<file path="config.mk">
export PLATFORM = ihp-sg13g2
export DESIGN_NAME = dff_bank_ctrl
export DESIGN_NICKNAME = d
export VERILOG_FILES = /design/src/rtl/dff_bank_ctrl.sv
export SDC_FILE = /design/constraint.sdc
export NUM_CORES = 1
export LEC_CHECK = 0
export ABC_AREA = 0
export BUFFER_PORTS_ARGS = -buffer_cell sg13g2_buf_2
export CAP_MARGIN = 10
export CORE_ASPECT_RATIO = 1.4
export CORE_MARGIN = 22
export CORE_UTILIZATION = 29
export DETAILED_ROUTE_END_ITERATION = 8
export GPL_TIMING_DRIVEN = 1
export PLACE_DENSITY = 0.55
export SYNTH_ARGS = -nofsm -noshare
export SYNTH_HDL_FRONTEND = slang
export SYNTH_SLANG_ARGS = --single-unit
</file>
<file path="constraint.sdc">
create_clock -name clk -period 1.7 [get_ports clk]
set_input_delay 0.34 -clock clk [delete_from_list [all_inputs] [get_ports clk]]
set_output_delay 0.34 -clock clk [all_outputs]
set_load 0.1 [all_outputs]
</file>
<file path="src/rtl/dff_bank_ctrl.sv">
// Round-robin controller that time-shares one W-bit flip-flop bank between NREQ requesters.
// Define DFF_BANK_VERIFY_EN to add a readback VERIFY state that pulses err with ack on a mismatch.
module dff_bank_ctrl #(
    parameter int NREQ = 4,
    parameter int W    = 8
) (
    input  logic                clk,
    input  logic                rst,
    input  logic [NREQ-1:0]     req,
    input  logic [2*NREQ-1:0]   op,
    input  logic [W*NREQ-1:0]   wdata,
    input  logic [W-1:0]        q,
    output logic [W-1:0]        d,
    output logic                s_n,
    output logic                r_n,
    output logic                cap,
    output logic [NREQ-1:0]     gnt,
    output logic [NREQ-1:0]     ack,
    output logic                busy,
    output logic                err
);

    localparam int PW  = (NREQ > 1) ? $clog2(NREQ) : 1;
    localparam int PW1 = PW + 1;

    typedef enum logic [2:0] {IDLE, DRIVE, STROBE, VERIFY, ACK} state_t;
    typedef enum logic [1:0] {OP_WRITE = 2'b00, OP_SET = 2'b01, OP_CLEAR = 2'b10, OP_HOLD = 2'b11} op_t;

    state_t          state;
    op_t             cur_op;
    op_t             pick_op;
    logic [PW-1:0]   ptr;
    logic [PW-1:0]   winner;
    logic [PW-1:0]   pick;
    logic [PW:0]     idx;
    logic [W-1:0]    pick_data;
    logic [NREQ-1:0] pick_onehot;
    logic [NREQ-1:0] winner_onehot;

    // Search downward from the farthest offset so the requester nearest ptr is the last one assigned.
    always_comb begin
        idx           = '0;
        pick          = ptr;
        pick_op       = OP_HOLD;
        pick_data     = '0;
        pick_onehot   = '0;
        winner_onehot = '0;
        for (int i = NREQ - 1; i >= 0; i--) begin
            idx = {1'b0, ptr} + PW1'(i);
            if (idx >= PW1'(NREQ)) idx = idx - PW1'(NREQ);
            if (req[idx[PW-1:0]]) pick = idx[PW-1:0];
        end
        for (int i = 0; i < NREQ; i++) begin
            if (PW'(i) == pick) begin
                pick_op        = op_t'(op[2*i +: 2]);
                pick_data      = wdata[W*i +: W];
                pick_onehot[i] = 1'b1;
            end
            if (PW'(i) == winner) winner_onehot[i] = 1'b1;
        end
    end

    // Pin outputs are assigned for the state being entered, so every output is a plain register.
    // d keeps the last written value between operations; only a write or reset changes it.
    always_ff @(posedge clk) begin
        if (rst) begin
            state  <= IDLE;
            cur_op <= OP_HOLD;
            ptr    <= '0;
            winner <= '0;
            d      <= '0;
            s_n    <= 1'b1;
            r_n    <= 1'b1;
            cap    <= 1'b0;
            gnt    <= '0;
            ack    <= '0;
            busy   <= 1'b0;
            err    <= 1'b0;
        end else begin
            s_n <= 1'b1;
            r_n <= 1'b1;
            cap <= 1'b0;
            ack <= '0;
            err <= 1'b0;
            case (state)
                IDLE: begin
                    if (|req) begin
                        state  <= DRIVE;
                        winner <= pick;
                        cur_op <= pick_op;
                        gnt    <= pick_onehot;
                        busy   <= 1'b1;
                        case (pick_op)
                            OP_WRITE: d   <= pick_data;
                            OP_SET:   s_n <= 1'b0;
                            OP_CLEAR: r_n <= 1'b0;
                            default:  ;
                        endcase
                    end
                end
                DRIVE: begin
                    state <= STROBE;
                    if (cur_op == OP_WRITE) cap <= 1'b1;
                end
                STROBE: begin
`ifdef DFF_BANK_VERIFY_EN
                    state <= VERIFY;
`else
                    state <= ACK;
                    gnt   <= '0;
                    ack   <= winner_onehot;
`endif
                end
`ifdef DFF_BANK_VERIFY_EN
                // d still holds the written data here, so it doubles as the expected readback.
                VERIFY: begin
                    state <= ACK;
                    gnt   <= '0;
                    ack   <= winner_onehot;
                    case (cur_op)
                        OP_WRITE: err <= (q != d);
                        OP_SET:   err <= (q != {W{1'b1}});
                        OP_CLEAR: err <= (q != {W{1'b0}});
                        default:  err <= 1'b0;
                    endcase
                end
`endif
                ACK: begin
                    state <= IDLE;
                    busy  <= 1'b0;
                    ptr   <= (winner == PW'(NREQ - 1)) ? '0 : winner + 1'b1;
                end
                default: state <= IDLE;
            endcase
        end
    end

`ifndef DFF_BANK_VERIFY_EN
    logic unused_q;
    assign unused_q = ^q;
`endif

endmodule
</file>
* After elaboration in Yosys (flattened, before gate mapping)
Cells that the tools add are included.
** Storage, ports and cells
- Register bits :: 29
- Input bits :: 54
- Output and inout port bits :: 21
- Logic and storage cells :: 101
** Operators by class
- Add/subtract/negate cells :: 8
- Magnitude comparators :: 8
- Eq/ne operators :: 13
- Multiplexer cells :: 42
- Bitwise logic cells :: 4
- Reductions and logical operators :: 15
** Operators by type and width (count)
- $mux 8 :: 4
- $mux 2 :: 13
- $mux 1 :: 16
- $lt 2x3->1 const B :: 4
- $ge 3x3->1 const B :: 3
- $pmux 3 s3 :: 1
- $bmux 1 s2 :: 4
- $eq 2x2->1 const A :: 4
- $logic_not 2->1 :: 4
- $pmux 4 s2 :: 1
- $sub 2x1->2 const B :: 4
- $add 2x2->3 const B :: 2
- $reduce_and 2->1 :: 3
- $eq 1x2->1 const A :: 2
- $eq 2x2->1 const B :: 2
- $mux 4 :: 1
- $not 1->1 :: 4
- $reduce_bool 2->1 :: 2
- $reduce_or 2->1 :: 2
- $reduce_or 4->1 :: 1
- $add 2x1->3 const B :: 1
- $eq 3x1->1 const B :: 1
- $eq 3x2->1 const B :: 1
- $eq 3x3->1 const B :: 1
- 9 further kinds :: 9

* Longest topological paths before layout
Gate-level depths: netlist (run 1).
- Word-level depth :: 16
- Gate-level depth with buffers :: 9
- Gate-level depth less buffers :: 7

* Least setup slack after synthesis (run 1)
OpenSTA, ideal clock, no wires.
- Kind :: input -> register
- Start point :: in req[2]
- End point :: reg d[0]
- Library setup time :: 0.122 ns
- Arrival time :: 1.377 ns
- Path slack :: 0.200 ns
- Cell stages on the path :: 7
- Cells stage by stage :: nor2b_1 o21ai_1 nand3_1 a221oi_1 o21ai_1 nor2_2 mux2_1
** On the way
- Cells in the longest elaborated chain, start to end :: 13
- Elaborated cells on any way between the ends :: 27
- Those cells by class :: eq/ne (3); mux (20); reduce/logical (4)
** Ends and longest elaborated chain
- start, declared :: line 9 : input logic [NREQ-1:0] req,
- $bmux 1 s2 :: line 51 : if (req[idx[PW-1:0]]) pick = idx[PW-1:0];
- $mux 1 (not written as such) :: line 51
- $mux 2 (4 in a row) :: line 51
- $logic_not 2->1 :: line 54 : if (PW'(i) == pick) begin
- $mux 2 (4 in a row) :: line 54
- $logic_not 2->1 :: line 93 : case (pick_op)
- $reduce_and 3->1 (no source line)
- end signal, assigned :: line 94 : OP_WRITE: d <= pick_data;
- end, declared :: line 13 : output logic [W-1:0] d,
Parallel ways exist; a longest one is shown, timed or not. The select of a mux whose other input is x is not followed.
A chain may end at the register's enable or synchronous reset.

* Final worst setup path (run 1)
- Start point :: reg ptr[1]
- End point :: reg d[2]
** On the way
- Cells in the longest elaborated chain, start to end :: 16
- Elaborated cells on any way between the ends :: 41
- Those cells by class :: add/sub (7); order compare (4); eq/ne (3); mux (24); reduce/logical (3)
** Ends and longest elaborated chain
- start, declared :: line 32 : logic [PW-1:0] ptr;
- start signal, assigned :: line 131 : ptr <= (winner == PW'(NREQ - 1)) ? '0 : winner + 1'b1;
- $add 2x2->3 :: line 49 : idx = {1'b0, ptr} + PW1'(i);
- $ge 3x3->1 or $sub 2x1->2 (tied branches) :: line 50 : if (idx >= PW1'(NREQ)) idx = idx - PW1'(NREQ);
- $mux 2 :: line 50
- $bmux 1 s2 :: line 51
- $mux 1 (not written as such) :: line 51
- $mux 2 (3 in a row) :: line 51
- $mux 2 (*) :: line 51
- $logic_not 2->1 :: line 54
- $mux 2 (4 in a row) :: line 54
- $logic_not 2->1 :: line 93
- $reduce_and 3->1 (no source line)
Mark *: on every way between the ends. The rest lies on a longest branch, timed or not. The select of a mux whose other input is x is not followed.

==> impl_metrics.ini, run 1 <==
[run_status]
status = finished, final reports clean

[synthesis]
synth_top_cell_by_area = dfrbpq_1
yosysMostFrequentCell = dfrbpq_1
synthTopCellsByArea = dfrbpq_1, a21oi_1, mux2_1
synthFlopType = dfrbpq_1
syn_area_per_cell_um2 = 16.1
yosys.area.top_type_share_pct = 49.2
syn_inst = 179
yosysUniqueCellTypes = 28
syn-cell-area_um2 = 2890
ys_seq_elements = 29
synth_commonest_cells = dfrbpq_1, a21oi_1, nor2_1, and2_1, nor2b_1
yosysSeqAreaShare_pct = 49.2
yosys_warnings = 1

[setup_path]
worstSetupStartpoint = ptr[1]
required_ns = 1.80
crit_family = simple AND/OR/NAND/NOR gates
r2r-end = d[2]
crit_type = flip-flop to flip-flop
path_max_fanout = 8
critPathBufInv = 1
cp_cell_sequence = or3_1 > nand4_1 > and2_1 > a221oi_1 > o21ai_1 > nor2_2 > buf_8 > mux2_1
reg2reg_depth = 8
cpPeakStageDelay_ns = 0.25
endpoint_kind = flip-flop
start_kind = flip-flop
r2r-start = ptr[1]
ff2ff_setup_slack_ns = 0.24
crit_slowest_cell = dfrbpq_1
arrival_ns = 1.56

[clock_network]
clkTransAtPathRegs_ns = 0.04
clockBufferDepth = 2
cts_setup_buffers = 0
cts_root_buf = buf_4
numClockSinks = 29
numCtsBuffers = 9
clock_latency_ns = 0.22
htree_levels = 3
hold_buffers = 0
cts_resized = 0
tritoncts = done

[global_route]
grt_usage_pct = 4.67
grt_pass1_wl_um = 10100
antenna_found_initial = 0
grt-ovfl-total = 0
grt_max_degree = 9
grt_pass1_vias = 1584

[power]
p_leak_nw = 381
power.density_nw_per_um2 = 431
peakVddDrop_v = 0.00304
power_mw = 1.69

[min_path]
min-delay-start = winner[1]
hold_path_end = ack[0]
hold_path_depth = 1
hold_path_class = flip-flop to flip-flop

[timing]
setup_viol = 0
tightest_slew_ns = 0.224
finalHoldViolations = 0
max_freq_ghz = 0.683
fin_crit_ns = 1.46
finalCritPeriodShare_pct = 86.1
clock_skew_ns = 0.00286
relSlewSlack_pct = 91.1
drv_fanout = 0
finalMaxSlewViolations = 0
rsz0062_at_grt = false
tns_ns = 0

[route]
post_drt_wl_per_cell_um = 23.0
vias_per_cell = 5.09
route.metal3.wl_um = 2810
vias = 1486
drt-initial-drc-count = 49
metal2_length_um = 3780
dr.pass1.iters = 4
post-route-drc-count = 0
routed_wl_um = 6710
wl_metal4_um = 120
drt.antenna.violating_nets = 0

[layout]
nFillCells = 675
finalNetCount = 345
seqCellArea_um2 = 1420
layout-drive-gt1-share_pct = 27.7
multiInputGateArea_um2 = 1320
diodes = 0
area_growth_pct = 35.7

[placed_design]
numPortBuffers = 65
gp_congestion = 0.560
hpwl_um = 5550

[floorplan]
tapCellCount = 0
dieArea_um2 = 20800
start_util_pct = 29.4
num_io_pins = 75
coreArea_um2 = 9840
rows = 31
die_h_um = 162
die_w_um = 128

[run]
maxCapViolCount = 0
## metal layers
metal / global-route usage [%] / share of wire (%) / up-vias
Metal1: - / - / 842
Metal2: 12.3 / 56 / 626
Metal3: 6.97 / 42 / 18
Metal4: 0 / 1.8 / 0
Metal5: 0 / 0 / -
## report_power, final
part / switching, mW / total, mW / internal [mW]
clock network: 0.157 / 0.355 / 0.198
logic: 0.217 / 0.347 / 0.129
registers: 0.0161 / 0.988 / 0.972
## sequential cells by signal, indices dropped and copies added, names as in the netlist
name and cells:
ack 4, busy 1, cap 1, cur_op 2, d 8, gnt 4, ptr 2, r_n 1
s_n 1, state 3, winner 2
## final cells by class
| type | count | area share [%] |
|---|---|---|
| clock buffers | 9 | 3.33 |
| flip-flops and latches | 29 | 36.2 |
| multi-input cells | 127 | 33.6 |
| tie cells | 30 | 5.55 |
| clock inverters | 3 | 0.416 |
| inverters | 11 | 1.53 |
| repair buffers | 83 | 19.3 |
## worst max path at each step
| stage | endpoint | slack [ns] | cells past startpoint |
|---|---|---|---|
| 6_report | d[2] | 0.24 | 8 |
| 5_1_grt | d[3] | 0.12 | 9 |
| 4_1_cts | d[2] | 0.22 | 8 |
| 3_5_place_dp | d[3] | 0.06 | 10 |
| 3_3_place_gp | d[1] | 0.06 | 9 |
| 2_1_floorplan | d[0] | 0.20 | 7 |
## logic make-up (layout without fill, tap and decap cells)
family,count (synthesis),count (layout),share of synthesized area [%]
buf+inv,21,106,4.77
other cells,2,30,0.502
simple gates,74,74,22.7
flops,29,29,49.2
mux,10,10,6.97
xor+xnor,1,1,0.502
compound gates,42,42,15.4
## stage by stage
stage	area, um^2	hold WS [ns]	setup slack [ns]	util, %	std cells
finish	3920	0.294	0.237	39.8	292
global route	3920	0.295	0.120	39.8	292
CTS	3920	0.292	0.219	39.8	292
detailed placement	3770	0.289	0.0598	38.3	280
global placement	3770	0.287	0.0649	38.3	280
floorplan	3090	0.268	0.200	-	207
## layout by cell type, fill, tap and decap left out, drive strengths merged
master,count
buf,92
mux2,9
nor4,2
o21ai,5
or3,1
xnor2,1
nor3,3
nand2b,3
inv,14
a22oi,5
nand2,11
or2,1
nor2b,14
tiehi,29
mux4,1
dfrbpq,29
and3,2
a21oi,22
a221oi,10
nand4,1
and2,14
nand3,3
tielo,1
nor2,16
nand3b,3
No activity file was read; power rests on OpenSTA's default activity.
==> run 2: changes to the inputs <==
--- a/config.mk
+++ b/config.mk
@@ -8,12 +8,15 @@
 export ABC_AREA = 0
 export BUFFER_PORTS_ARGS = -buffer_cell sg13g2_buf_2
 export CAP_MARGIN = 10
+export CELL_PAD_IN_SITES_DETAIL_PLACEMENT = 1
+export CELL_PAD_IN_SITES_GLOBAL_PLACEMENT = 2
 export CORE_ASPECT_RATIO = 1.4
 export CORE_MARGIN = 22
 export CORE_UTILIZATION = 29
 export DETAILED_ROUTE_END_ITERATION = 8
 export GPL_TIMING_DRIVEN = 1
-export PLACE_DENSITY = 0.55
+export MAX_ROUTING_LAYER = Metal4
+export PLACE_DENSITY = 0.82
 export SYNTH_ARGS = -nofsm -noshare
 export SYNTH_HDL_FRONTEND = slang
 export SYNTH_SLANG_ARGS = --single-unit
==> run 2 against run 1 <==
Wire length is 6.9% higher. Critical path type unchanged. Final area shrank 0.79%. First-iteration DRC count grew 24%. Clock-buffer cell count is the same. Fmax fell by 1.4%. Highest routed layer unchanged. Core utilization fell by 0.31 points. Final cell count fell by 0.68%. Critical endpoint unchanged. Setup slack got worse by 0.020 ns. Non-clock buffer count is 2 lower. Largest power group unchanged. Clock power grew 4%. Combinational power hardly changed.
==> impl_metrics.ini, run 2 (synthesized netlist as in run 1, its figures left out) <==
[run_status]
status = finished, final reports clean

[layout]
final_common_cell = buf_2
top_regs = d: 8 flops, ack: 4 flops, gnt: 4 flops
layout_common_cells = buf_2, dfrbpq_1, tiehi
finalNetCount = 343
largest_reg_flops = 8
area_growth_pct = 34.6
finish.utilization_pct = 39.5
layout-drive-gt1-share_pct = 27.6
regMostFlops = d
diodes = 0

[clock_network]
clockBufferDepth = 2
htree_levels = 3
numClockSinks = 29
cts_setup_buffers = 0
cts_root_buf = buf_4
clkTransAtPathRegs_ns = 0.04
numCtsBuffers = 9
tritoncts = done
clock_latency_ns = 0.22
hold_buffers = 0
cts_resized = 0

[placed_design]
gp_congestion = 0.674
preCtsSetupSlack_ns = 0.00295
numPortBuffers = 65
hpwl_um = 5950

[timing]
clock_skew_ns = 0.00328
finalMaxSlewViolations = 0
hold_ws_ns = 0.301
fin_crit_ns = 1.48
finalHoldViolations = 0
setup_viol = 0
timing.final.ws_setup_ns = 0.217
max_freq_ghz = 0.674
rsz0062_at_grt = false
tightest_slew_ns = 0.282
finalCritPeriodShare_pct = 87.3
relSlewSlack_pct = 88.7
drv_fanout = 0

[global_route]
grt_pass1_wl_um = 11000
antenna_found_initial = 0
grt_usage_pct = 7.00
grt-ovfl-total = 0
grt_max_degree = 9
grt_pass1_vias = 1609

[power]
p_sw_share_pct = 23.9
power.share.clock_pct = 21.6
p_int_mw = 1.30
power.density_nw_per_um2 = 437
peakVddDrop_v = 0.00282
p_leak_nw = 360
seqPwrFrac_pct = 58.1
p_switching_mw = 0.406
pwr-share-comb_pct = 20.3

[setup_path]
crit_top_cell = and2_1
arrival_ns = 1.58
endpoint_kind = flip-flop
cp_cell_sequence = nor2_1 > a22oi_1 > and2_1 > and2_1 > buf_2 > a21oi_1 > a221oi_1 > mux2_1
critPathBufInv = 1
crit_type = flip-flop to flip-flop
path_max_fanout = 8
cpPeakStageDelay_ns = 0.26
crit_slowest_cell = dfrbpq_1
required_ns = 1.80
start_kind = flip-flop
crit_family = simple AND/OR/NAND/NOR gates

[route]
drt.antenna.violating_nets = 0
dr.pass1.iters = 4
post_drt_wl_per_cell_um = 24.7
routed_wl_um = 7170
vias_per_cell = 5.09
wl_metal4_um = 28
post-route-drc-count = 0
drt-initial-drc-count = 61
route.metal3.wl_um = 2860
vias = 1476
metal2_length_um = 4290

[floorplan]
rows = 31
tapCellCount = 0
die_w_um = 128
start_util_pct = 29.4
dieArea_um2 = 20800
num_io_pins = 75
coreArea_um2 = 9840
die_h_um = 162

[run]
maxCapViolCount = 0

[min_path]
hold_path_class = flip-flop to flip-flop
==> run 2: metrics by stage <==
stage          cells  power (mW)   TNS, ns  area [um^2]
3_5_place_dp     278        1.35         0         3740
4_1_cts          290        1.72         0         3890
3_3_place_gp     278        1.34  -0.00507         3740
6_report         290        1.70         0         3890
2_1_floorplan    207        1.24         0         3090
5_1_grt          290        1.78         0         3890
==> run 2: power groups by stage <==
stage | Combinational (mW) | Clock, mW | Sequential [mW]
finish | 0.346 | 0.368 | 0.988
global route | 0.376 | 0.417 | 0.991
CTS | 0.350 | 0.382 | 0.989
detailed placement | 0.348 | 0 | 0.999
global placement | 0.345 | 0 | 0.998
floorplan | 0.145 | 0 | 1.09
==> run 2: worst paths after layout <==
kind / startpoint / endpoint / slack [ns] / cells past startpoint
worst min-delay path: winner[1] / ack[0] / 0.30 / 1
worst max-delay path: ptr[1] / d[2] / 0.22 / 8
worst min register to register: winner[1] / ack[0] / 0.30 / 1
worst max register to register: ptr[1] / d[2] / 0.22 / 8
==> run 2: cell type report <==
| type | instances | area [um^2] |
|---|---|---|
| Inverter | 11 | 59.9 |
| Sequential cell | 29 | 1420 |
| Timing Repair Buffer | 81 | 728 |
| Fill cell | 744 | 5950 |
| Multi-Input combinational cell | 127 | 1320 |
| Clock inverter | 3 | 16.3 |
| Tie cell | 30 | 218 |
| Clock buffer | 9 | 131 |
==> run 2: layer usage <==
layer	GRT usage (%)	share of wire [%]	up-vias
Metal1	-	-	839
Metal2	13.9	60	626
Metal4	0	0.39	0
Metal3	7.06	40	11
Metal5	-	0	-
==> run 3: changes to the inputs <==
--- a/config.mk
+++ b/config.mk
@@ -6,7 +6,7 @@
 export NUM_CORES = 1
 export LEC_CHECK = 0
 export ABC_AREA = 0
-export BUFFER_PORTS_ARGS = -buffer_cell sg13g2_buf_2
+export BUFFER_PORTS_ARGS = -buffer_cell sg13g2_buf_4
 export CAP_MARGIN = 10
 export CELL_PAD_IN_SITES_DETAIL_PLACEMENT = 1
 export CELL_PAD_IN_SITES_GLOBAL_PLACEMENT = 2
==> run 3 against run 2 <==
Sequential power hardly changed. Combinational power is 11% higher. Critical path depth is 1 higher. Worst hold slack worse by 0.0013 ns. First-iteration DRC count is 6.6% lower. Flip-flop and latch count stayed put. Power is 2.0% higher. Non-clock buffer count is 1 higher. Clock-buffer cell count stayed put. Core utilization is 3.7 points higher.
==> impl_metrics.ini, run 3 (synthesized netlist as in run 1, its figures left out) <==
[timing]
fin_crit_ns = 1.48
timing.final.ws_setup_ns = 0.217
rsz0062_at_grt = false
drv_fanout = 0
finalCritPeriodShare_pct = 87.2
tns_ns = 0
tightest_slew_ns = 0.255
clock_skew_ns = 0.00302
finalHoldViolations = 0
hold_ws_ns = 0.299
max_freq_ghz = 0.674
setup_viol = 0
relSlewSlack_pct = 89.8
finalMaxSlewViolations = 0

[layout]
nFillCells = 707
area_growth_pct = 47.2
layout_common_cells = buf_4, dfrbpq_1, tiehi
regMostFlops = d
largest_reg_flops = 8
final_common_cell = buf_4
diodes = 0
finalNetCount = 344
fin_cells = 291
top_regs = d: 8 flops, ack: 4 flops, gnt: 4 flops
layout-drive-gt1-share_pct = 27.1

[setup_path]
required_ns = 1.80
ff2ff_setup_slack_ns = 0.22
arrival_ns = 1.58
start_kind = flip-flop
crit_type = flip-flop to flip-flop
endpoint_kind = flip-flop
path_max_fanout = 8

[placed_design]
numPortBuffers = 65
preCtsSetupSlack_ns = 0.0262
gp_congestion = 0.674
hpwl_um = 6230
placed_cells = 279

[run_status]
status = finished, final reports clean

[power]
peakVddDrop_v = 0.00291
power.density_nw_per_um2 = 408
power_mw = 1.74
p_leak_nw = 351

[run]
maxCapViolCount = 0

[clock_network]
numCtsBuffers = 9
hold_buffers = 0
cts_setup_buffers = 0
tritoncts = done
numClockSinks = 29
clkTransAtPathRegs_ns = 0.04
htree_levels = 3
cts_root_buf = buf_4
cts_resized = 0
clockBufferDepth = 2
clock_latency_ns = 0.22

[floorplan]
rows = 31
coreArea_um2 = 9840
dieArea_um2 = 20800
num_io_pins = 75
die_w_um = 128
tapCellCount = 0
start_util_pct = 29.4
die_h_um = 162

[route]
drt-initial-drc-count = 57
post-route-drc-count = 0
vias_per_cell = 5.08
dr.pass1.iters = 4
drt.antenna.violating_nets = 0
post_drt_wl_per_cell_um = 25.3
vias = 1479
routed_wl_um = 7370

[global_route]
antenna_found_initial = 0
grt_pass1_vias = 1685
grt_max_degree = 9
grt_usage_pct = 7.21
grt-ovfl-total = 0
grt_pass1_wl_um = 11500

[min_path]
hold_path_class = flip-flop to flip-flop
run 3: critical path: stages (launching register included):
cell and delay, ns:
dfrbpq_1 0.26, nor2b_1 0.06, o21ai_1 0.11, nand3_1 0.19, buf_1 0.16, buf_1 0.16, and2_1 0.11, a21oi_1 0.08
a221oi_1 0.10, mux2_1 0.13
run 3: metrics by stage:
step           util (%)  instance area, um^2
3_5_place_dp       41.7                 4110
6_report           43.2                 4250
4_1_cts            43.2                 4250
3_3_place_gp       41.7                 4110
5_1_grt            43.2                 4250
2_1_floorplan         -                 3090
run 3: path summary, 6_finish.rpt:
path,from,depth (start not counted),end
max reg2reg,ptr[1],9,d[2]
min,winner[1],1,ack[0]
min reg2reg,winner[1],1,ack[0]
max,ptr[1],9,d[2]
run 3: metal layers:
layer	wire, um	track usage, %	up-vias
Metal1	-	-	840
Metal2	4440	14.3	622
Metal3	2870	7.30	17
Metal4	58	0	0
Metal5	0	-	-
run 3: power breakdown:
part | internal (mW) | switching, mW
Clock | 0.198 | 0.163
Combinational | 0.162 | 0.222
Sequential | 0.972 | 0.0179
run 3: layout make-up:
type	count	area (um^2)	share of cell area [%]
multi-input combinational	127	1320	31.0
inverter	11	59.9	1.41
clock buffer	9	131	3.07
clock inverter	3	16.3	0.384
sequential	29	1420	33.4
timing repair buffer	82	1090	25.7
tie	30	218	5.12
